This design was run with a modified .lib file in place of the original IHP SG13G2 PDK's. Gate delays, capacitances and power were changed (see the excerpt below), so these are not the results of the original IHP SG13G2. The PDK's .lef, .gds and wire RC files are unchanged.

**config.mk**
```make
export PLATFORM = ihp-sg13g2
export DESIGN_NAME = uart_tx_arb_flat
export DESIGN_NICKNAME = d
export VERILOG_FILES = /design/src/rtl/uart_tx_arb_pkg.sv /design/src/rtl/uart_tx_arb_if.sv /design/src/rtl/uart_tx_arb_rr_pick.sv /design/src/rtl/uart_tx_arb.sv /design/src/flat_wrapper.sv
export SDC_FILE = /design/constraint.sdc
export NUM_CORES = 1
export LEC_CHECK = 0
export ABC_AREA = 1
export BUFFER_PORTS_ARGS = -buffer_cell sg13g2_buf_2
export CORE_ASPECT_RATIO = 1.2
export CORE_MARGIN = 24
export CORE_UTILIZATION = 45
export CTS_CLUSTER_SIZE = 4
export DETAILED_ROUTE_END_ITERATION = 6
export LIB_FILES = /design/modified/sg13g2_stdcell_typ_1p20V_25C.lib
export PLACE_DENSITY_LB_ADDON = 0.1
export SYNTH_ARGS = -nofsm -noshare
export SYNTH_HDL_FRONTEND = slang
export SYNTH_SLANG_ARGS = --single-unit
export TNS_END_PERCENT = 50
```
**constraint.sdc**
```tcl
create_clock -name i_clk -period 1.08 [get_ports i_clk]
set_input_delay 0.108 -clock i_clk [delete_from_list [all_inputs] [get_ports i_clk]]
set_output_delay 0.108 -clock i_clk [all_outputs]
set_load 0.03 [all_outputs]
```
**src/rtl/uart_tx_arb_pkg.sv**
```systemverilog
// Shared definitions for the packet-atomic UART transmit arbiter:
// FSM state encoding and default parameter values.
package uart_tx_arb_pkg;

    typedef enum logic [0:0] {
        ST_IDLE = 1'b0,
        ST_XFER = 1'b1
    } state_e;

    localparam int DEFAULT_N       = 4;
    localparam int DEFAULT_DATA_W  = 8;
    localparam int DEFAULT_TIMEOUT = 1024;

endpackage

```
**src/rtl/uart_tx_arb_if.sv**
```systemverilog
// Requester bundle plus the uart_full write port of the arbiter.
// The slave modport is the arbiter; master is whatever drives the requests.
interface uart_tx_arb_if #(
    parameter int N      = 4,
    parameter int DATA_W = 8
);
    logic [N-1:0]        i_req_valid;
    logic [N*DATA_W-1:0] i_req_data;
    logic [N-1:0]        i_req_last;
    logic [N-1:0]        o_req_ready;
    logic [N-1:0]        o_grant;
    logic                i_tx_full;
    logic                o_wr_uart;
    logic [DATA_W-1:0]   o_wr_data;
    logic                o_abort;

    modport master (
        output i_req_valid, i_req_data, i_req_last, i_tx_full,
        input  o_req_ready, o_grant, o_wr_uart, o_wr_data, o_abort
    );

    modport slave (
        input  i_req_valid, i_req_data, i_req_last, i_tx_full,
        output o_req_ready, o_grant, o_wr_uart, o_wr_data, o_abort
    );
endinterface

```
**src/rtl/uart_tx_arb_rr_pick.sv**
```systemverilog
// Combinational round-robin priority encoder: first set request at or
// after ptr_i, searching upward with wrap. Reusable for other arbiters.
module rr_pick #(
    parameter int N = 4,
    localparam int IDX_W = $clog2(N)
) (
    input  logic [N-1:0]     req_i,
    input  logic [IDX_W-1:0] ptr_i,
    output logic [N-1:0]     gnt_o,
    output logic [IDX_W-1:0] idx_o,
    output logic             any_o
);

    logic [IDX_W-1:0] pos;
    logic             hit;

    // Rotating scan; the first hit latches and masks every later candidate.
    always_comb begin
        gnt_o = '0;
        idx_o = '0;
        any_o = 1'b0;
        pos   = '0;
        hit   = 1'b0;
        for (int i = 0; i < N; i++) begin
            pos        = IDX_W'((int'(ptr_i) + i) % N);
            hit        = !any_o && req_i[pos];
            gnt_o[pos] = gnt_o[pos] | hit;
            idx_o      = hit ? pos : idx_o;
            any_o      = any_o | hit;
        end
    end

endmodule

```
**src/rtl/uart_tx_arb.sv**
```systemverilog
// Round-robin arbiter sharing one uart_full transmit path between N packet
// sources; a grant is held until the last byte or a watchdog revoke.
module uart_tx_arb
    import uart_tx_arb_pkg::*;
#(
    parameter int N       = DEFAULT_N,
    parameter int DATA_W  = DEFAULT_DATA_W,
    parameter int TIMEOUT = DEFAULT_TIMEOUT
) (
    input  logic         i_clk,
    input  logic         i_reset,
    uart_tx_arb_if.slave bus
);

    localparam int IDX_W = $clog2(N);
    localparam int WD_W  = $clog2(TIMEOUT + 1);
    localparam logic [IDX_W-1:0] LAST_IDX = IDX_W'(N - 1);
    localparam logic [WD_W-1:0]  WD_LIMIT = WD_W'(TIMEOUT - 1);

    state_e             state_q, state_d;
    logic [IDX_W-1:0]   rr_ptr_q, rr_ptr_d;
    logic [IDX_W-1:0]   owner_q, owner_d;
    logic [N-1:0]       grant_q, grant_d;
    logic [WD_W-1:0]    wd_q, wd_d;
    logic               abort_q, abort_d;

    logic [N-1:0]       pick_gnt;
    logic [IDX_W-1:0]   pick_idx;
    logic               pick_any;
    logic               in_xfer;
    logic               own_valid;
    logic               own_last;
    logic [DATA_W-1:0]  own_data;
    logic               accept;
    logic [IDX_W-1:0]   next_ptr;

    rr_pick #(.N(N)) u_pick (
        .req_i (bus.i_req_valid),
        .ptr_i (rr_ptr_q),
        .gnt_o (pick_gnt),
        .idx_o (pick_idx),
        .any_o (pick_any)
    );

    // Owner view of the request bus; grant_q is one-hot in XFER so masking selects it.
    always_comb begin
        in_xfer   = (state_q == ST_XFER);
        own_valid = |(bus.i_req_valid & grant_q);
        own_last  = |(bus.i_req_last & grant_q);
        own_data  = '0;
        for (int k = 0; k < N; k++) begin
            own_data = (owner_q == IDX_W'(k)) ? bus.i_req_data[k*DATA_W +: DATA_W] : own_data;
        end
        accept   = in_xfer && own_valid && !bus.i_tx_full;
        next_ptr = (owner_q == LAST_IDX) ? '0 : owner_q + IDX_W'(1);
    end

    // Strobes stay combinational so a write can never land on a full FIFO.
    assign bus.o_req_ready = (in_xfer && !bus.i_tx_full) ? grant_q : '0;
    assign bus.o_wr_uart   = accept;
    assign bus.o_wr_data   = in_xfer ? own_data : '0;
    assign bus.o_grant     = grant_q;
    assign bus.o_abort     = abort_q;

    // Next-state logic: arbitration in IDLE, packet tracking and watchdog in XFER.
    always_comb begin
        state_d  = state_q;
        rr_ptr_d = rr_ptr_q;
        owner_d  = owner_q;
        grant_d  = grant_q;
        wd_d     = wd_q;
        abort_d  = 1'b0;
        case (state_q)
            ST_IDLE: begin
                wd_d = '0;
                if (pick_any) begin
                    state_d = ST_XFER;
                    grant_d = pick_gnt;
                    owner_d = pick_idx;
                end else begin
                    grant_d = '0;
                end
            end
            ST_XFER: begin
                if (accept) begin
                    wd_d = '0;
                    if (own_last) begin
                        state_d  = ST_IDLE;
                        grant_d  = '0;
                        rr_ptr_d = next_ptr;
                    end else begin
                        state_d = ST_XFER;
                    end
                end else if (!own_valid && !bus.i_tx_full) begin
                    // Only a silent owner counts; backpressure stalls are not faults.
                    if (wd_q == WD_LIMIT) begin
                        state_d  = ST_IDLE;
                        grant_d  = '0;
                        rr_ptr_d = next_ptr;
                        wd_d     = '0;
                        abort_d  = 1'b1;
                    end else begin
                        wd_d = wd_q + WD_W'(1);
                    end
                end else begin
                    wd_d = wd_q;
                end
            end
            default: begin
                state_d = ST_IDLE;
                grant_d = '0;
                wd_d    = '0;
            end
        endcase
    end

    // State registers with synchronous active-low reset.
    always_ff @(posedge i_clk) begin
        if (!i_reset) begin
            state_q  <= ST_IDLE;
            rr_ptr_q <= '0;
            owner_q  <= '0;
            grant_q  <= '0;
            wd_q     <= '0;
            abort_q  <= 1'b0;
        end else begin
            state_q  <= state_d;
            rr_ptr_q <= rr_ptr_d;
            owner_q  <= owner_d;
            grant_q  <= grant_d;
            wd_q     <= wd_d;
            abort_q  <= abort_d;
        end
    end

endmodule
```
**src/flat_wrapper.sv**
```systemverilog
// flat-port wrapper written by rule: the top's interface ports become plain ports
module uart_tx_arb_flat import uart_tx_arb_pkg::*;
#(
    parameter int N       = DEFAULT_N,
    parameter int DATA_W  = DEFAULT_DATA_W,
    parameter int TIMEOUT = DEFAULT_TIMEOUT
)
  (i_clk, i_reset, bus_i_req_valid, bus_i_req_data, bus_i_req_last, bus_i_tx_full, bus_o_req_ready, bus_o_grant, bus_o_wr_uart, bus_o_wr_data, bus_o_abort);
  uart_tx_arb_if #(.N(N), .DATA_W(DATA_W)) bus_i ();
  input  logic i_clk;
  input  logic i_reset;
  input wire logic [$bits(bus_i.i_req_valid)-1:0] bus_i_req_valid;
  input wire logic [$bits(bus_i.i_req_data)-1:0] bus_i_req_data;
  input wire logic [$bits(bus_i.i_req_last)-1:0] bus_i_req_last;
  input wire logic [$bits(bus_i.i_tx_full)-1:0] bus_i_tx_full;
  output wire logic [$bits(bus_i.o_req_ready)-1:0] bus_o_req_ready;
  output wire logic [$bits(bus_i.o_grant)-1:0] bus_o_grant;
  output wire logic [$bits(bus_i.o_wr_uart)-1:0] bus_o_wr_uart;
  output wire logic [$bits(bus_i.o_wr_data)-1:0] bus_o_wr_data;
  output wire logic [$bits(bus_i.o_abort)-1:0] bus_o_abort;
  assign bus_i.i_req_valid = bus_i_req_valid;
  assign bus_i.i_req_data = bus_i_req_data;
  assign bus_i.i_req_last = bus_i_req_last;
  assign bus_i.i_tx_full = bus_i_tx_full;
  assign bus_o_req_ready = bus_i.o_req_ready;
  assign bus_o_grant = bus_i.o_grant;
  assign bus_o_wr_uart = bus_i.o_wr_uart;
  assign bus_o_wr_data = bus_i.o_wr_data;
  assign bus_o_abort = bus_i.o_abort;
  uart_tx_arb #(.N(N), .DATA_W(DATA_W), .TIMEOUT(TIMEOUT)) u_core (.i_clk(i_clk), .i_reset(i_reset), .bus(bus_i));
endmodule
```
**ihp-sg13g2_excerpts/config.mk**
```make
# From ihp-sg13g2/config.mk (excerpt)
# The design's config.mk overrides what is set with ?=.
export DONT_USE_CELLS += \
sg13g2_lgcp_1 \
sg13g2_sighold \
sg13g2_slgcp_1 \
sg13g2_dfrbp_2
export MIN_ROUTING_LAYER    ?= Metal2
export MAX_ROUTING_LAYER    ?= Metal5
```
**ihp-sg13g2_excerpts/tech.lef**
```lef
# From ihp-sg13g2/lef/sg13g2_tech.lef (excerpt)
LAYER Metal2
  TYPE ROUTING ;
  DIRECTION VERTICAL ;
  PITCH 0.48 ;
  WIDTH 0.20 ;
END Metal2
LAYER Metal3
  TYPE ROUTING ;
  DIRECTION HORIZONTAL ;
  PITCH 0.42 ;
  WIDTH 0.20 ;
END Metal3
LAYER Metal4
  TYPE ROUTING ;
  DIRECTION VERTICAL ;
  PITCH 0.48 ;
  WIDTH 0.20 ;
END Metal4
LAYER Metal5
  TYPE ROUTING ;
  DIRECTION HORIZONTAL ;
  PITCH 0.42 ;
  WIDTH 0.20 ;
END Metal5
# From ihp-sg13g2/lef/sg13g2_stdcell.lef (excerpt)
SITE CoreSite
  CLASS CORE ;
  SIZE 0.48 BY 3.78 ;
END CoreSite
```
**ihp-sg13g2_excerpts/setRC.tcl**
```tcl
# From ihp-sg13g2/setRC.tcl (excerpt)
# kohm/um and pF/um, for estimates until the routed wires are extracted.
set_layer_rc -layer Metal2 -resistance 2.53519E-03 -capacitance 1.69121E-04
set_layer_rc -layer Metal3 -resistance 1.54329E-03 -capacitance 1.82832E-04
set_layer_rc -layer Metal4 -resistance 6.31424E-04 -capacitance 1.66454E-04
set_layer_rc -layer Metal5 -resistance 6.84051E-04 -capacitance 8.57431E-05
set_wire_rc -signal -resistance 2.07259E-03 -capacitance 1.73072E-04
set_wire_rc -clock -resistance 2.48603E-03 -capacitance 1.44812E-04
```
**ihp-sg13g2_excerpts/modified/cells.lib**
```liberty
/* modified .lib: these are not the original PDK's values */
/* Excerpt of the modified library that the flow read. It holds, for a selection of cell families,
   the type with the most instances after synthesis of run 1. It also covers part of the worst setup
   path after layout of run 1. Some of that path's arcs have their delay table, with only the index
   points near the path's slews and loads. The other tables are samples, cut to their first index
   points. Everything else is left out. */
/* /design/modified/sg13g2_stdcell_typ_1p20V_25C.lib (modified) */
library (sg13g2_stdcell_typ_1p20V_25C) {
  delay_model : table_lookup;
  capacitive_load_unit (1,pf);
  leakage_power_unit : "1pW";
  time_unit : "1ns";
  voltage_unit : "1V";
  input_threshold_pct_fall : 50;
  input_threshold_pct_rise : 50;
  nom_voltage : 1.2;
  output_threshold_pct_fall : 50;
  output_threshold_pct_rise : 50;
  slew_lower_threshold_pct_fall : 20;
  slew_lower_threshold_pct_rise : 20;
  slew_upper_threshold_pct_fall : 80;
  slew_upper_threshold_pct_rise : 80;
  power_lut_template (POWER_7x7ds1) {
    variable_1 : input_transition_time;
    variable_2 : total_output_net_capacitance;
  }
  lu_table_template (TIMING_DELAY_7x7ds1) {
    variable_1 : input_net_transition;
    variable_2 : total_output_net_capacitance;
  }
  power_lut_template (passive_POWER_7x1ds1) {
    variable_1 : input_transition_time;
  }
  cell (sg13g2_a21oi_1) {
    area : 9.072;
    cell_leakage_power : 65.2519;
    pin (Y) {
      direction : "output";
      function : "!((A1*A2)+B1)";
      timing () {
        related_pin : "A1";
        timing_sense : negative_unate;
        timing_type : combinational;
        cell_fall (TIMING_DELAY_7x7ds1) {
          index_1 ("0.0186, 0.0966");
          index_2 ("0.001, 0.0234, 0.039");
          values ( \
            "0.0244821, 0.0832517, 0.122948", \
            "0.0425522, 0.109298, 0.149352" \
          );
        }
      }
      internal_power () {
        related_pin : "B1";
        rise_power (POWER_7x7ds1) {
          index_1 ("0.0186, 0.0966, 0.174");
          index_2 ("0.001, 0.0234, 0.039");
          values ( \
            "0.00191816, 0.00230087, 0.00226557", \
            "0.00186732, 0.00208801, 0.00212909", \
            "0.00199903, 0.00202253, 0.00207343" \
          );
        }
      }
    }
    pin (A1) {
      direction : "input";
      capacitance : 0.0036167;
    }
    pin (A2) {
      direction : "input";
      capacitance : 0.00365939;
    }
    pin (B1) {
      direction : "input";
      capacitance : 0.00345395;
    }
  }
  cell (sg13g2_and2_1) {
    area : 9.072;
    cell_leakage_power : 77.0616;
    pin (X) {
      direction : "output";
      function : "(A*B)";
      timing () {
        related_pin : "A";
        timing_sense : positive_unate;
        timing_type : combinational;
        cell_rise (TIMING_DELAY_7x7ds1) {
          index_1 ("0.0966, 0.174");
          index_2 ("0.001, 0.0234, 0.039");
          values ( \
            "0.0659864, 0.112724, 0.141954", \
            "0.0801394, 0.127431, 0.156812" \
          );
        }
      }
    }
    pin (A) {
      direction : "input";
      capacitance : 0.00233916;
    }
    pin (B) {
      direction : "input";
      capacitance : 0.00233323;
    }
  }
  cell (sg13g2_buf_1) {
    area : 7.2576;
    cell_leakage_power : 105.904;
    pin (X) {
      direction : "output";
      function : "A";
      timing () {
        related_pin : "A";
        timing_sense : positive_unate;
        timing_type : combinational;
        cell_rise (TIMING_DELAY_7x7ds1) {
          index_1 ("0.0966, 0.174");
          index_2 ("0.001, 0.0234");
          values ( \
            "0.0497846, 0.0895368", \
            "0.0622728, 0.102467" \
          );
        }
      }
    }
    pin (A) {
      direction : "input";
      capacitance : 0.00224076;
    }
  }
  cell (sg13g2_dfrbpq_1) {
    area : 48.9888;
    cell_leakage_power : 280.784;
    pin (Q) {
      direction : "output";
      function : "IQ";
      timing () {
        related_pin : "CLK";
        timing_sense : non_unate;
        timing_type : rising_edge;
        cell_rise (TIMING_DELAY_7x7ds1) {
          index_1 ("0.0186, 0.0966");
          index_2 ("0.039, 0.0648, 0.108");
          values ( \
            "0.190708, 0.242454, 0.328524", \
            "0.218256, 0.269745, 0.355872" \
          );
        }
      }
    }
    pin (CLK) {
      direction : "input";
      capacitance : 0.00324053;
      internal_power () {
        rise_power (passive_POWER_7x1ds1) {
          index_1 ("0.0186, 0.0966");
          values ( \
            "0.00607574, 0.00586328" \
          );
        }
      }
    }
    pin (D) {
      direction : "input";
      capacitance : 0.00166096;
    }
    pin (RESET_B) {
      direction : "input";
      capacitance : 0.00595139;
    }
    ff (IQ,IQN) {
      clear : "RESET_B'";
      clocked_on : "CLK";
      next_state : "D";
    }
  }
  cell (sg13g2_inv_1) {
    area : 5.4432;
    cell_leakage_power : 55.4428;
    pin (Y) {
      direction : "output";
      function : "!(A)";
      timing () {
        related_pin : "A";
        timing_sense : negative_unate;
        timing_type : combinational;
        cell_rise (TIMING_DELAY_7x7ds1) {
          index_1 ("0.0186, 0.0966");
          index_2 ("0.001, 0.0234");
          values ( \
            "0.0119275, 0.0492402", \
            "0.0231034, 0.0738798" \
          );
        }
      }
      internal_power () {
        related_pin : "A";
        rise_power (POWER_7x7ds1) {
          index_1 ("0.0186, 0.0966");
          index_2 ("0.001, 0.0234, 0.039");
          values ( \
            "0.000835104, 0.00107389, 0.00107061", \
            "0.000834856, 0.000940968, 0.00098313" \
          );
        }
      }
    }
    pin (A) {
      direction : "input";
      capacitance : 0.00278143;
    }
  }
  cell (sg13g2_nand2_1) {
    area : 7.2576;
    cell_leakage_power : 41.4353;
    pin (Y) {
      direction : "output";
      function : "!(A*B)";
    }
    pin (A) {
      direction : "input";
      capacitance : 0.00360741;
    }
    pin (B) {
      direction : "input";
      capacitance : 0.00372265;
    }
  }
  cell (sg13g2_nand2b_1) {
    area : 9.072;
    pin (Y) {
      direction : "output";
      function : "!(!A_N*B)";
      timing () {
        related_pin : "A_N";
        timing_sense : positive_unate;
        timing_type : combinational;
        cell_fall (TIMING_DELAY_7x7ds1) {
          index_1 ("0.0186, 0.0966, 0.174");
          index_2 ("0.001, 0.0234");
          values ( \
            "0.0563853, 0.142817", \
            "0.0853723, 0.172338", \
            "0.103356, 0.190589" \
          );
        }
      }
    }
    pin (A_N) {
      direction : "input";
      capacitance : 0.00280272;
    }
    pin (B) {
      direction : "input";
      capacitance : 0.00378171;
    }
  }
  cell (sg13g2_nor2_1) {
    area : 7.2576;
    cell_leakage_power : 61.3634;
    pin (Y) {
      direction : "output";
      function : "!(A+B)";
      timing () {
        related_pin : "B";
        timing_sense : negative_unate;
        timing_type : combinational;
        cell_rise (TIMING_DELAY_7x7ds1) {
          index_1 ("0.0186, 0.0966, 0.174");
          index_2 ("0.001, 0.0234");
          values ( \
            "0.0326082, 0.154453", \
            "0.0536528, 0.186933", \
            "0.0650203, 0.217533" \
          );
        }
      }
    }
    pin (A) {
      direction : "input";
      capacitance : 0.00307109;
    }
    pin (B) {
      direction : "input";
      capacitance : 0.00294825;
    }
  }
  cell (sg13g2_o21ai_1) {
    area : 9.072;
    cell_leakage_power : 97.5128;
    pin (Y) {
      direction : "output";
      function : "!((A1+A2)*B1)";
      timing () {
        related_pin : "A1";
        timing_sense : negative_unate;
        timing_type : combinational;
        cell_rise (TIMING_DELAY_7x7ds1) {
          index_1 ("0.0186, 0.0966");
          index_2 ("0.001, 0.0234, 0.039");
          values ( \
            "0.0588205, 0.196792, 0.291266", \
            "0.0839065, 0.225308, 0.320031" \
          );
        }
      }
    }
    pin (A1) {
      direction : "input";
      capacitance : 0.00306811;
    }
    pin (A2) {
      direction : "input";
      capacitance : 0.00303995;
    }
    pin (B1) {
      direction : "input";
      capacitance : 0.00292076;
    }
  }
  cell (sg13g2_tiehi) {
    area : 7.2576;
    cell_leakage_power : 45.8722;
    pin (L_HI) {
      direction : "output";
      function : "1";
    }
  }
  cell (sg13g2_xor2_1) {
    area : 14.5152;
    cell_leakage_power : 140.461;
    pin (X) {
      direction : "output";
      function : "(A^B)";
      timing () {
        related_pin : "A";
        timing_sense : non_unate;
        timing_type : combinational;
        cell_rise (TIMING_DELAY_7x7ds1) {
          index_1 ("0.0186, 0.0966");
          index_2 ("0.001, 0.0234");
          values ( \
            "0.0510918, 0.16588", \
            "0.0759855, 0.194677" \
          );
        }
      }
    }
    pin (A) {
      direction : "input";
      capacitance : 0.0074114;
    }
    pin (B) {
      direction : "input";
      capacitance : 0.00662494;
    }
  }
}
```
(results with the modified .lib)
* Yosys cells after proc, flatten, opt, wreduce, memory -nomap -nowiden
Index checks and enable logic that the tools add are counted.
Storage, ports and cells: latch bits 0, memory bits (read-only) 0, register bits 21, memories kept 0, memory bits (writable) 0
Operators by class: bitwise gates (word level) 13, order comparisons 8, reduce and logical (&&, ||, !) cells 25, multiplexer cells 59, $add $sub $neg 5, multiply operators 0, div/mod/pow operators 0, shift-type cells 0, eq/ne operators 8
Operator list (count):
- $mux W8 | 5
- $mux W11 | 3
- $mux W4 | 6
- $pmux W11 S2 | 1
- $mux W1 | 18
- $mux W2 | 9
- $bmux W1 S2 | 8
- $and A4 B4 Y4 | 3
- $bwmux W4 | 3
- $lt A2 B3 Y1 const B | 4
- $reduce_or A4 Y1 | 3
- $add A11 B1 Y11 const B | 1
- $eq A11 B10 Y1 const B | 1
- $logic_and A1 B1 Y1 | 11
- $ne A3 B3 Y1 const B | 3
- $demux W1 S2 | 4
- $ge A2 B1 Y1 const B | 4
- $pmux W4 S2 | 1
- $or A1 B1 Y1 | 7
- $logic_not A1 Y1 | 5
- $add A2 B1 Y2 const B | 2
- $add A2 B2 Y2 const B | 2
- $eq A2 B2 Y1 const B | 2
- $reduce_and A4 Y1 | 1
- 8 further kinds | 11

* Depth between registers and ports, before layout
Gate-level depths: netlist of run 1.
depth after elaboration 19, depth in mapped cells 13, gate-level depth less buffers 13

* Hierarchy
From an unflattened synthesis of run 1, not the netlist that was laid out.
Unflattened totals: cells, all modules 242, area total of the unflattened synthesis 3038.2 µm²
By module, submodules not included:
- uart_tx_arb | instances 1, area an instance 2408.7 µm², cells an instance 180
- rr_pick | instances 1, area an instance 629.5 µm², cells an instance 62

* Worst setup path after synthesis of run 1
Ideal clock, no wire load.
path type flip-flop to flip-flop, from register u_core.grant_q[0] (netlist: u_core.bus.o_grant[0]), to register u_core.rr_ptr_q[0], slack 183 ps, cell stages (with the launch flop) 9, library setup time 86 ps, required time 994 ps, clock period less this slack 897 ps, arrival time 811 ps, cell sequence dfrbpq_1 -> a22oi_1 -> nand2_1 -> inv_1 -> nor2_1 -> inv_1 -> a21oi_1 -> nand3_1 -> a21oi_1
On the way: word-level cells in the longest chain between the ends 6
RTL lines:
- from (decl) | RTL line uart_tx_arb.sv:23 | logic [N-1:0] grant_q, grant_d;
- from (signal assigned) | RTL line uart_tx_arb.sv:130 | grant_q <= grant_d;
- $and A4 B4 Y4 (*) | RTL line uart_tx_arb.sv:48 | own_valid = |(bus.i_req_valid & grant_q);
- $reduce_or A4 Y1 (*) | RTL line uart_tx_arb.sv:48
- $logic_and A1 B1 Y1 (*) (2 in series) | RTL line uart_tx_arb.sv:54 | accept = in_xfer && own_valid && !bus.i_tx_full;
- net bus_o_wr_uart | RTL line flat_wrapper.sv:18 | output wire logic [$bits(bus_i.o_wr_uart)-1:0] bus_o_wr_uart;
- $ne A2 B1 Y1 (no line) or $reduce_bool A2 Y1 (tied branches)
- $reduce_and A4 Y1 (no line)
- to (signal assigned) | RTL line uart_tx_arb.sv:128 | rr_ptr_q <= rr_ptr_d;
- to (decl) | RTL line uart_tx_arb.sv:21 | logic [IDX_W-1:0] rr_ptr_q, rr_ptr_d;
The timed path passes the listed nets; every way through them passes the cells marked *. A chain may end at the register's enable or synchronous reset.

* Worst setup path in the final report of run 1
from register u_core.rr_ptr_q[0], to register u_core.grant_q[0] (netlist: u_core.bus.o_grant[0])
On the way: word-level cells in the longest chain between the ends 19
RTL lines:
- $lt A2 B3 Y1 (not written as such) or $ge A2 B1 Y1 (tied branches) | RTL line uart_tx_arb_rr_pick.sv:27 | gnt_o[pos] = gnt_o[pos] | hit;
- $logic_and A1 B1 Y1 (not written as such) | RTL line uart_tx_arb_rr_pick.sv:27
- $mux W1 (not written as such) | RTL line uart_tx_arb_rr_pick.sv:27
- $demux W1 S2 | RTL line uart_tx_arb_rr_pick.sv:27
- $and A4 B4 Y4 (no line)
- $bmux W1 S2 | RTL line uart_tx_arb_rr_pick.sv:27
- $mux W1 (not written as such) | RTL line uart_tx_arb_rr_pick.sv:27
- $or A1 B1 Y1 | RTL line uart_tx_arb_rr_pick.sv:27
- [... 3 more ...]
- $or A1 B1 Y1 | RTL line uart_tx_arb_rr_pick.sv:27
- $bwmux W4 | RTL line uart_tx_arb_rr_pick.sv:27
- $bmux W1 S2 | RTL line uart_tx_arb_rr_pick.sv:27
- $mux W1 (not written as such) | RTL line uart_tx_arb_rr_pick.sv:27
- $or A1 B1 Y1 | RTL line uart_tx_arb_rr_pick.sv:27
- $bwmux W4 | RTL line uart_tx_arb_rr_pick.sv:27
- $mux W4 (*) | RTL line uart_tx_arb.sv:76 | if (pick_any) begin
- $pmux W4 S2 (*) | RTL line uart_tx_arb.sv:73 | case (state_q)
Every way passes the cells marked *; elsewhere a longest branch is shown, timed or not. The select of a mux whose other input is x is not followed.

* The excerpt's cells in the synthesized netlist of run 1
Cells by type:
- a21oi_1 | count 48, area 435.5 µm²
- inv_1 | count 39, area 212.3 µm²
- nor2_1 | count 28, area 203.2 µm²
- nand2_1 | count 22, area 159.7 µm²
- dfrbpq_1 | count 21, area 1028.8 µm²
- and2_1 | count 10, area 90.7 µm²
- buf_1 | count 4, area 29.0 µm²
- nand2b_1 | count 3, area 27.2 µm²
- xor2_1 | count 2, area 29.0 µm²
- o21ai_1 | count 2, area 18.1 µm²
- tiehi | count 1, area 7.3 µm²
- other types (14) | count 57, area 603.4 µm²
- all cells | count 237, area 2844.2 µm²

* Slew, load and delay along the final worst setup path of run 1
With extracted wires. A load is pins plus wire; the timer also models wire resistance, so a delay can differ from the table's value at that load.
Launch: path type flip-flop to flip-flop, clock arrival at the launching flip-flop 0.1118 ns
Arcs:
- dfrbpq_1 | timing arc CLK->Q, edge in and out rise->rise, wire delay to the input 0.0000 ns, input slew 0.0284 ns, fanout 8, load 0.0396 pF, cell delay 0.1951 ns, arrival at the output 0.3069 ns
- buf_1 | timing arc A->X, edge in and out rise->rise, wire delay to the input 0.0004 ns, input slew 0.1192 ns, fanout 4, load 0.0174 pF, cell delay 0.0826 ns, arrival at the output 0.3899 ns
- a21oi_1 | timing arc A1->Y, edge in and out rise->fall, wire delay to the input 0.0001 ns, input slew 0.0480 ns, fanout 3, load 0.0169 pF, cell delay 0.0749 ns, arrival at the output 0.4649 ns
- nand2b_1 | timing arc A_N->Y, edge in and out fall->fall, wire delay to the input 0.0002 ns, input slew 0.0715 ns, fanout 3, load 0.0155 pF, cell delay 0.1320 ns, arrival at the output 0.5971 ns
- nor2_1 | timing arc B->Y, edge in and out fall->rise, wire delay to the input 0.0001 ns, input slew 0.0899 ns, fanout 3, load 0.0146 pF, cell delay 0.1321 ns, arrival at the output 0.7293 ns
- and2_1 | timing arc A->X, edge in and out rise->rise, wire delay to the input 0.0002 ns, input slew 0.1302 ns, fanout 2, load 0.0112 pF, cell delay 0.0935 ns, arrival at the output 0.8230 ns
- nand2b_1 | timing arc B->Y, edge in and out rise->fall, wire delay to the input 0.0001 ns, input slew 0.0396 ns, fanout 1, load 0.0070 pF, cell delay 0.0632 ns, arrival at the output 0.8864 ns
- a21oi_1 | timing arc A2->Y, edge in and out fall->rise, wire delay to the input 0.0001 ns, input slew 0.0488 ns, fanout 1, load 0.0062 pF, cell delay 0.0600 ns, arrival at the output 0.9464 ns
- a21oi_1 | timing arc B1->Y, edge in and out rise->fall, wire delay to the input 0.0001 ns, input slew 0.0515 ns, fanout 1, load 0.0032 pF, cell delay 0.0233 ns, arrival at the output 0.9698 ns
- nor2_1 | timing arc B->Y, edge in and out fall->rise, wire delay to the input 0.0000 ns, input slew 0.0306 ns, fanout 1, load 0.0027 pF, cell delay 0.0452 ns, arrival at the output 1.0150 ns
At the end point: arrival time 1.0150 ns, required time 1.1072 ns, slack 0.0921 ns

(results with the modified .lib)
==> key figures, run 1 <==
Outcome
  – Status: complete, no violations

STA
  – RSZ-0062 raised after global routing: no
  – Skew final: 2.266 ps
  – Worst setup margin: around 92 ps
  – Final Hold Fails: 0
  – Max-fanout violation count: 0
  – Crit path time final: slightly below 1000 ps
  – Final Setup Violations: 0
  – Final setup TNS: 0 ps
  – Final slew viol count: 0
  – Fmax: between 1000 and 1500 MHz
  – Slew headroom: between 90% and 100%
  – Final period utilization: 91.47%
  – Worst-margin pin slew: between 200 and 250 ps
  – Hold WS: around 100 ps

Yosys
  – Yosys warns: 1
  – Primary FF master, synth: dfrbpq_1
  – Post-synthesis sequential area ratio: between 30% and 40%
  – Avg Cell Area, Syn: about 12 um2
  – Count leader, synth: a21oi_1
  – Distinct cells, synth: 25
  – Cells after Synth: roughly 240
  – Post-synth top area share: a little over a third
  – Commonest cells post-synth: 48 x a21oi_1, 39 x inv_1, 28 x nor2_1
  – Mapped Area: about 2800 um2
  – Synth area leaders: dfrbpq_1 36%, a21oi_1 15%, a22oi_1 8.0%
  – Area leader, netlist: dfrbpq_1
  – Register bit total from synthesis: 21

Global routing
  – Global-route wire length before repair: 11020 um
  – Total GRT Usage: under 10%
  – Grt total ovfl: 0
  – Initial antenna violation count: 0
  – Pin count of the biggest net entering global routing: 9
  – Vias in the first global route: 1751

Hold path
  – Hold Path Sink: u_core.wd_q[10]
  – HP Start: i_reset
  – Hold Path Stages: 2
  – Hold Crit Class: in2reg

Drt
  – DRC Markers: 0
  – Initial DRT Pass Iterations: 4
  – Vias/cell: roughly 5.5
  – ANT nets after route: 0
  – Routed WL per cell: between 20 and 25 um
  – Vias: between 1500 and 2000
  – DRT iter0 DRCs: between 150 and 200
  – DRT Wirelength: ~7200 um

CTS
  – Worst-path clk slew: 30 ps
  – Clk Latency, worst-skew pair: approximately 110 ps
  – Setup bufs post-CTS: 0
  – Clk buf depth: 2
  – Cts repair resizes: 0
  – Cts hold-fix bufs: 0
  – CTS tree: built
  – Num CTS Buffers: 5
  – CTS root buf: buf_4
  – H-tree depth: 2
  – Sink Count: 21

Finish
  – Area Growth Syn to Fin: 30.10%
  – Final net count: around 380
  – Post-Layout Inst Area: between 3000 and 4000 um2
  – Layout cell share with drive strength beyond 1: between 20% and 30%
  – Diodes inserted: 0
  – Fillers: ~380

Die
  – Initial Utilization: a little under half
  – Number of I/O pins: 61
  – DIE WIDTH: about 120 um
  – Rows: 22
  – Tap cells: 0
  – Die height: ~140 um
  – Die ar.: 16290 um2
  – CORE AREA: between 6000 and 7000 um2

Power
  – Pwr Density: roughly 370 nW/um2
  – Worst vdd ir: 7642 uV
  – P_leak: around 120 nW

Worst setup path
  – CP Capture Type: register
  – Worst-path fanout max: 8
  – Worst R2R Path Depth: 9
  – Worst reg2reg setup slack: around 92 ps
  – Worst r2r dst: u_core.bus.o_grant[0]
  – Setup CP Type: reg2reg
  – Critical path launch point: u_core.rr_ptr_q[0]
  – R2R Path Start: u_core.rr_ptr_q[0]
  – CP required: 1110 ps
  – CP arrival: ~1000 ps
  – Startpoint class of the critical path: register

Placed design
  – Port Buffers: 60
  – GP Congestion: 0.5217
  – Placed instance area: 3585 um2
  – Detailed Place HPWL: 6152 um
  – Setup WS pre-CTS: 126.7 ps

Job
  – Total of max-cap violations: 0
-- worst max-delay path by stage --
stage	slack [ps]	cells past startpoint	to
2_1_floorplan	180	8	u_core.rr_ptr_q[0]
3_3_place_gp	100	9	u_core.bus.o_grant[0]
3_5_place_dp	130	9	u_core.bus.o_grant[0]
4_1_cts	110	9	u_core.bus.o_grant[0]
5_1_grt	3	9	u_core.bus.o_grant[0]
6_report	90	9	u_core.bus.o_grant[0]
-- cells by family (layout without fill, tap and decap cells) --
group,count (synthesis),after routing,synth area share [%]
simple gates,94,94,27.81
flops,21,21,36.17
xor+xnor,2,2,1.021
buf+inv,45,121,9.250
other cells,1,21,0.2552
compound gates,74,74,25.49
-- critical path: stages, from the launching register on --
cell,delay (ps)
dfrbpq_1,200
buf_1,80
a21oi_1,70
nand2b_1,130
nor2_1,130
and2_1,90
nand2b_1,60
a21oi_1,60
a21oi_1,20
nor2_1,50
-- through the flow --
| stage | instances | utilization [%] | total power (W) |
|---|---|---|---|
| after floorplan | 257 | - | 0.0008050 |
| after global placement | 325 | 59.48 | 0.0009346 |
| after detailed placement | 325 | 59.48 | 0.0009389 |
| after CTS | 333 | 61.41 | 0.001385 |
| after global routing | 333 | 61.41 | 0.001457 |
| final | 333 | 61.41 | 0.001377 |
-- state kept, by name, indices dropped and copies added (netlist names) --
name / flops
u_core.bus.o_abort: 1
u_core.owner_q: 2
u_core.in_xfer: 1
u_core.wd_q: 11
u_core.bus.o_grant: 4
u_core.rr_ptr_q: 2
-- metal layers --
| metal | share of wire [%] | routed length (um) | vias to the layer above | global-route usage, % |
|---|---|---|---|---|
| Metal5 | 0 | 0 | - | 0 |
| Metal4 | 2.2 | 161 | 0 | 0 |
| Metal2 | 65 | 4702 | 808 | 18.56 |
| Metal1 | - | - | 983 | - |
| Metal3 | 33 | 2379 | 47 | 7.200 |
-- cells in the final DEF (no fill, tap or decap) --
| cell | count |
|---|---|
| xor2_1 | 2 |
| buf_4 | 8 |
| dfrbpq_1 | 21 |
| a21oi_2 | 1 |
| inv_1 | 39 |
| o21ai_1 | 2 |
| nor2b_1 | 4 |
| tiehi | 21 |
| nand2_2 | 2 |
| nand4_1 | 1 |
| and3_1 | 1 |
| buf_1 | 13 |
| nand2_1 | 22 |
| a21oi_1 | 48 |
| and4_1 | 1 |
| a221oi_1 | 2 |
| nand2b_1 | 3 |
| nor3_2 | 1 |
| and2_1 | 10 |
| a22oi_1 | 21 |
| nor3_1 | 11 |
| buf_2 | 60 |
| nand3_1 | 6 |
| nor2_2 | 4 |
| inv_2 | 1 |
| nor2_1 | 28 |
-- where the power goes --
part	switching, W	internal (W)
sequential	0.0000159	0.000595
clock	0.000204	0.000236
combinational	0.000220	0.000105
-- cell type report --
class                           count  area (um2)  area share (%)
Clock buffer                        8       116.1           3.137
Inverter                           40       219.5           5.931
Multi-Input combinational cell    170        1546           41.76
Sequential cell                    21        1029           27.79
Tie cell                           21       152.4           4.118
Timing Repair Buffer               73       638.7           17.25
Note: power is estimated with default switching activity, not from simulation.
==> run 2, diff against run 1 <==
--- a/config.mk
+++ b/config.mk
@@ -14,6 +14,8 @@
 export DETAILED_ROUTE_END_ITERATION = 6
 export LIB_FILES = /design/modified/sg13g2_stdcell_typ_1p20V_25C.lib
 export PLACE_DENSITY_LB_ADDON = 0.1
+export RECOVER_POWER = 25
+export SETUP_SLACK_MARGIN = 0.15
 export SYNTH_ARGS = -nofsm -noshare
 export SYNTH_HDL_FRONTEND = slang
 export SYNTH_SLANG_ARGS = --single-unit
(results with the modified .lib)
==> run 2 against run 1 <==
Final area increased by 3.0%. Sequential power is essentially flat. Non-clock buffer count grew 9. Core utilization grew 1.8 points. Maximum frequency up 12%. Global-route usage up 0.14 points. Critical path type unchanged. Largest cell class unchanged. Largest power group unchanged.
==> key figures, run 2 (same netlist as run 1, synthesis figures left out) <==
Outcome
  – Status: complete, no violations

STA
  – Final Hold Fails: 0 (unchanged)
  – Final Setup Violations: 0 (unchanged)
  – Final period utilization: 81.85% (-9.6 points)
  – Hold WS: 103.0 ps (+1.482 ps)
  – Fmax: 1131 MHz (+12%)
  – Slew headroom: 91.03% (about the same)
  – Worst-margin pin slew: 225.0 ps (-0.06104 ps)
  – Skew final: 1.573 ps (-0.6933 ps)
  – Final setup TNS: 0 ps (unchanged)
  – Max-fanout violation count: 0 (unchanged)
  – Crit path time final: 884.0 ps (-103.9 ps)
  – RSZ-0062 raised after global routing: yes
  – Final slew viol count: 0 (unchanged)

Power
  – Pint: 0.0009396 W (+0.35%)
  – Comb power frac: 24.2% (+0.6 points)
  – P_sw: 0.0004442 W (+0.89%)
  – Share of power burned in the clock network: 31.6% (-0.4 points)
  – Flop pwr share: 44.2% (-0.2 points)
  – Pwr Density: 363.0 nW/um2 (-2.4%)
  – Worst vdd ir: 8016 uV (+4.9%)
  – P_leak: 112.4 nW (-4.7%)
  – Switching share of power: 32.10% (+0.12 points)
  – Final Total Pwr: 0.001384 W (+0.52%)

Placed design
  – Placed instance area: 3585 um2 (unchanged)
  – Port Buffers: 60 (unchanged)
  – Detailed Place HPWL: 6152 um (unchanged)
  – GP Congestion: 0.5217 (unchanged)

Die
  – Rows: 22 (unchanged)
  – CORE AREA: 6027 um2 (unchanged)
  – Number of I/O pins: 61 (unchanged)
  – Tap cells: 0 (unchanged)
  – Die height: 135.1 um (unchanged)
  – DIE WIDTH: 120.6 um (unchanged)
  – Initial Utilization: 47.20% (unchanged)
  – Die ar.: 16290 um2 (unchanged)

Worst setup path
  – CP arrival: 910 ps (-110 ps)
  – Setup CP Type: reg2reg
  – Worst-path fanout max: 5 (-3)
  – Startpoint class of the critical path: register
  – CP required: 1110 ps (about the same)
  – CP Capture Type: register

CTS
  – Worst-path clk slew: 30 ps (about the same)
  – CTS tree: built
  – Cts hold-fix bufs: 0 (unchanged)
  – Clk buf depth: 2 (unchanged)
  – H-tree depth: 2 (unchanged)
  – Clk Latency, worst-skew pair: 110 ps (about the same)
  – Num CTS Buffers: 5 (unchanged)
  – CTS root buf: buf_4
  – Sink Count: 21 (unchanged)

Drt
  – ANT nets after route: 0 (unchanged)
  – DRT iter0 DRCs: 130 (-16%)
  – DRC Markers: 0 (unchanged)
  – Vias/cell: 5.553 (+0.60%)
  – Routed WL per cell: 22.18 um (+2.0%)
  – DRT Wirelength: 7586 um (+4.7%)
  – Initial DRT Pass Iterations: 4 (unchanged)
  – Vias: 1899 (+3.3%)

Finish
  – Most common cell after layout, fill and taps aside: buf_2
  – Area Growth Syn to Fin: 33.99%
  – Fillers: 379 (-0.52%)
  – Diodes inserted: 0 (unchanged)
  – Final Core Density: 63.25% (+1.8 points)
  – Max reg flops: 11 (unchanged)
  – Most frequent cells in the layout: 56 x buf_2, 45 x a21oi_1, 39 x inv_1
  – Layout cell share with drive strength beyond 1: 25.15% (+2.0 points)
  – Largest reg by FF count: u_core.wd_q
  – Post-Layout Inst Area: 3812 um2 (+3.0%)
  – Final net count: 384 (+2.4%)

Global routing
  – Pin count of the biggest net entering global routing: 9 (unchanged)
  – Global-route wire length before repair: 11240 um (+2.0%)
  – Total GRT Usage: 6.232% (+0.14 points)
  – Initial antenna violation count: 0 (unchanged)
  – Vias in the first global route: 1785 (+1.9%)
  – Grt total ovfl: 0 (unchanged)

Hold path
  – Hold Crit Class: in2reg

Job
  – Total of max-cap violations: 0 (unchanged)
run 2: final timing paths:
path | startpoint | end | slack (ps) | cells past startpoint
worst max-delay path | u_core.rr_ptr_q[0] | u_core.bus.o_grant[2] | 200 | 12
worst min-delay path | i_reset | u_core.wd_q[10] | 100 | 2
worst max register to register | u_core.rr_ptr_q[0] | u_core.bus.o_grant[2] | 200 | 12
worst min register to register | u_core.wd_q[10] | u_core.wd_q[10] | 200 | 1
run 2: cell type report:
type	instances	area [um2]	area share, %
multi-input cells	170	1595	41.84
flip-flops and latches	21	1032	27.08
repair buffers	82	696.7	18.28
inverters	40	219.5	5.759
tie cells	21	152.4	3.998
clock buffers	8	116.1	3.046
run 2: routing by layer:
layer	track usage (%)	routed length [um]	vias to the layer above
Metal5	0	0	-
Metal4	0	204	0
Metal3	7.335	2496	50
Metal2	19.03	4886	848
Metal1	-	-	1001
run 2: repair_timing:
action | CTS | global route
resized for setup | 2 | 12
pin swaps | 1 | 3
setup buffers | 2 | 7
endpoints found under the setup margin | 5 | 8
run 2: power groups by stage:
| stage | logic, W | registers, W | clock network, W |
|---|---|---|---|
| floorplan | 0.000188 | 0.000617 | 0 |
| global placement | 0.000320 | 0.000615 | 0 |
| detailed placement | 0.000323 | 0.000616 | 0 |
| CTS | 0.000325 | 0.000611 | 0.000449 |
| global route | 0.000372 | 0.000613 | 0.000481 |
| finish | 0.000335 | 0.000611 | 0.000438 |
run 2: worst max-delay path, stage by stage (launching register included):
cell and delay [ps]:
dfrbpq_2 150, buf_1 60, nand2_2 70, nand2_2 50, inv_1 30, nand2_1 50
nand2_2 70, nor2_2 80, buf_1 60, nand3_1 60, a21oi_1 60, inv_1 20
a21oi_1 40
run 2: metrics by stage:
stage	worst slack (ps)	cells
global placement	103.2	325
detailed placement	126.7	325
finish	196.0	342
global route	124.6	342
CTS	163.5	335
floorplan	183.3	257
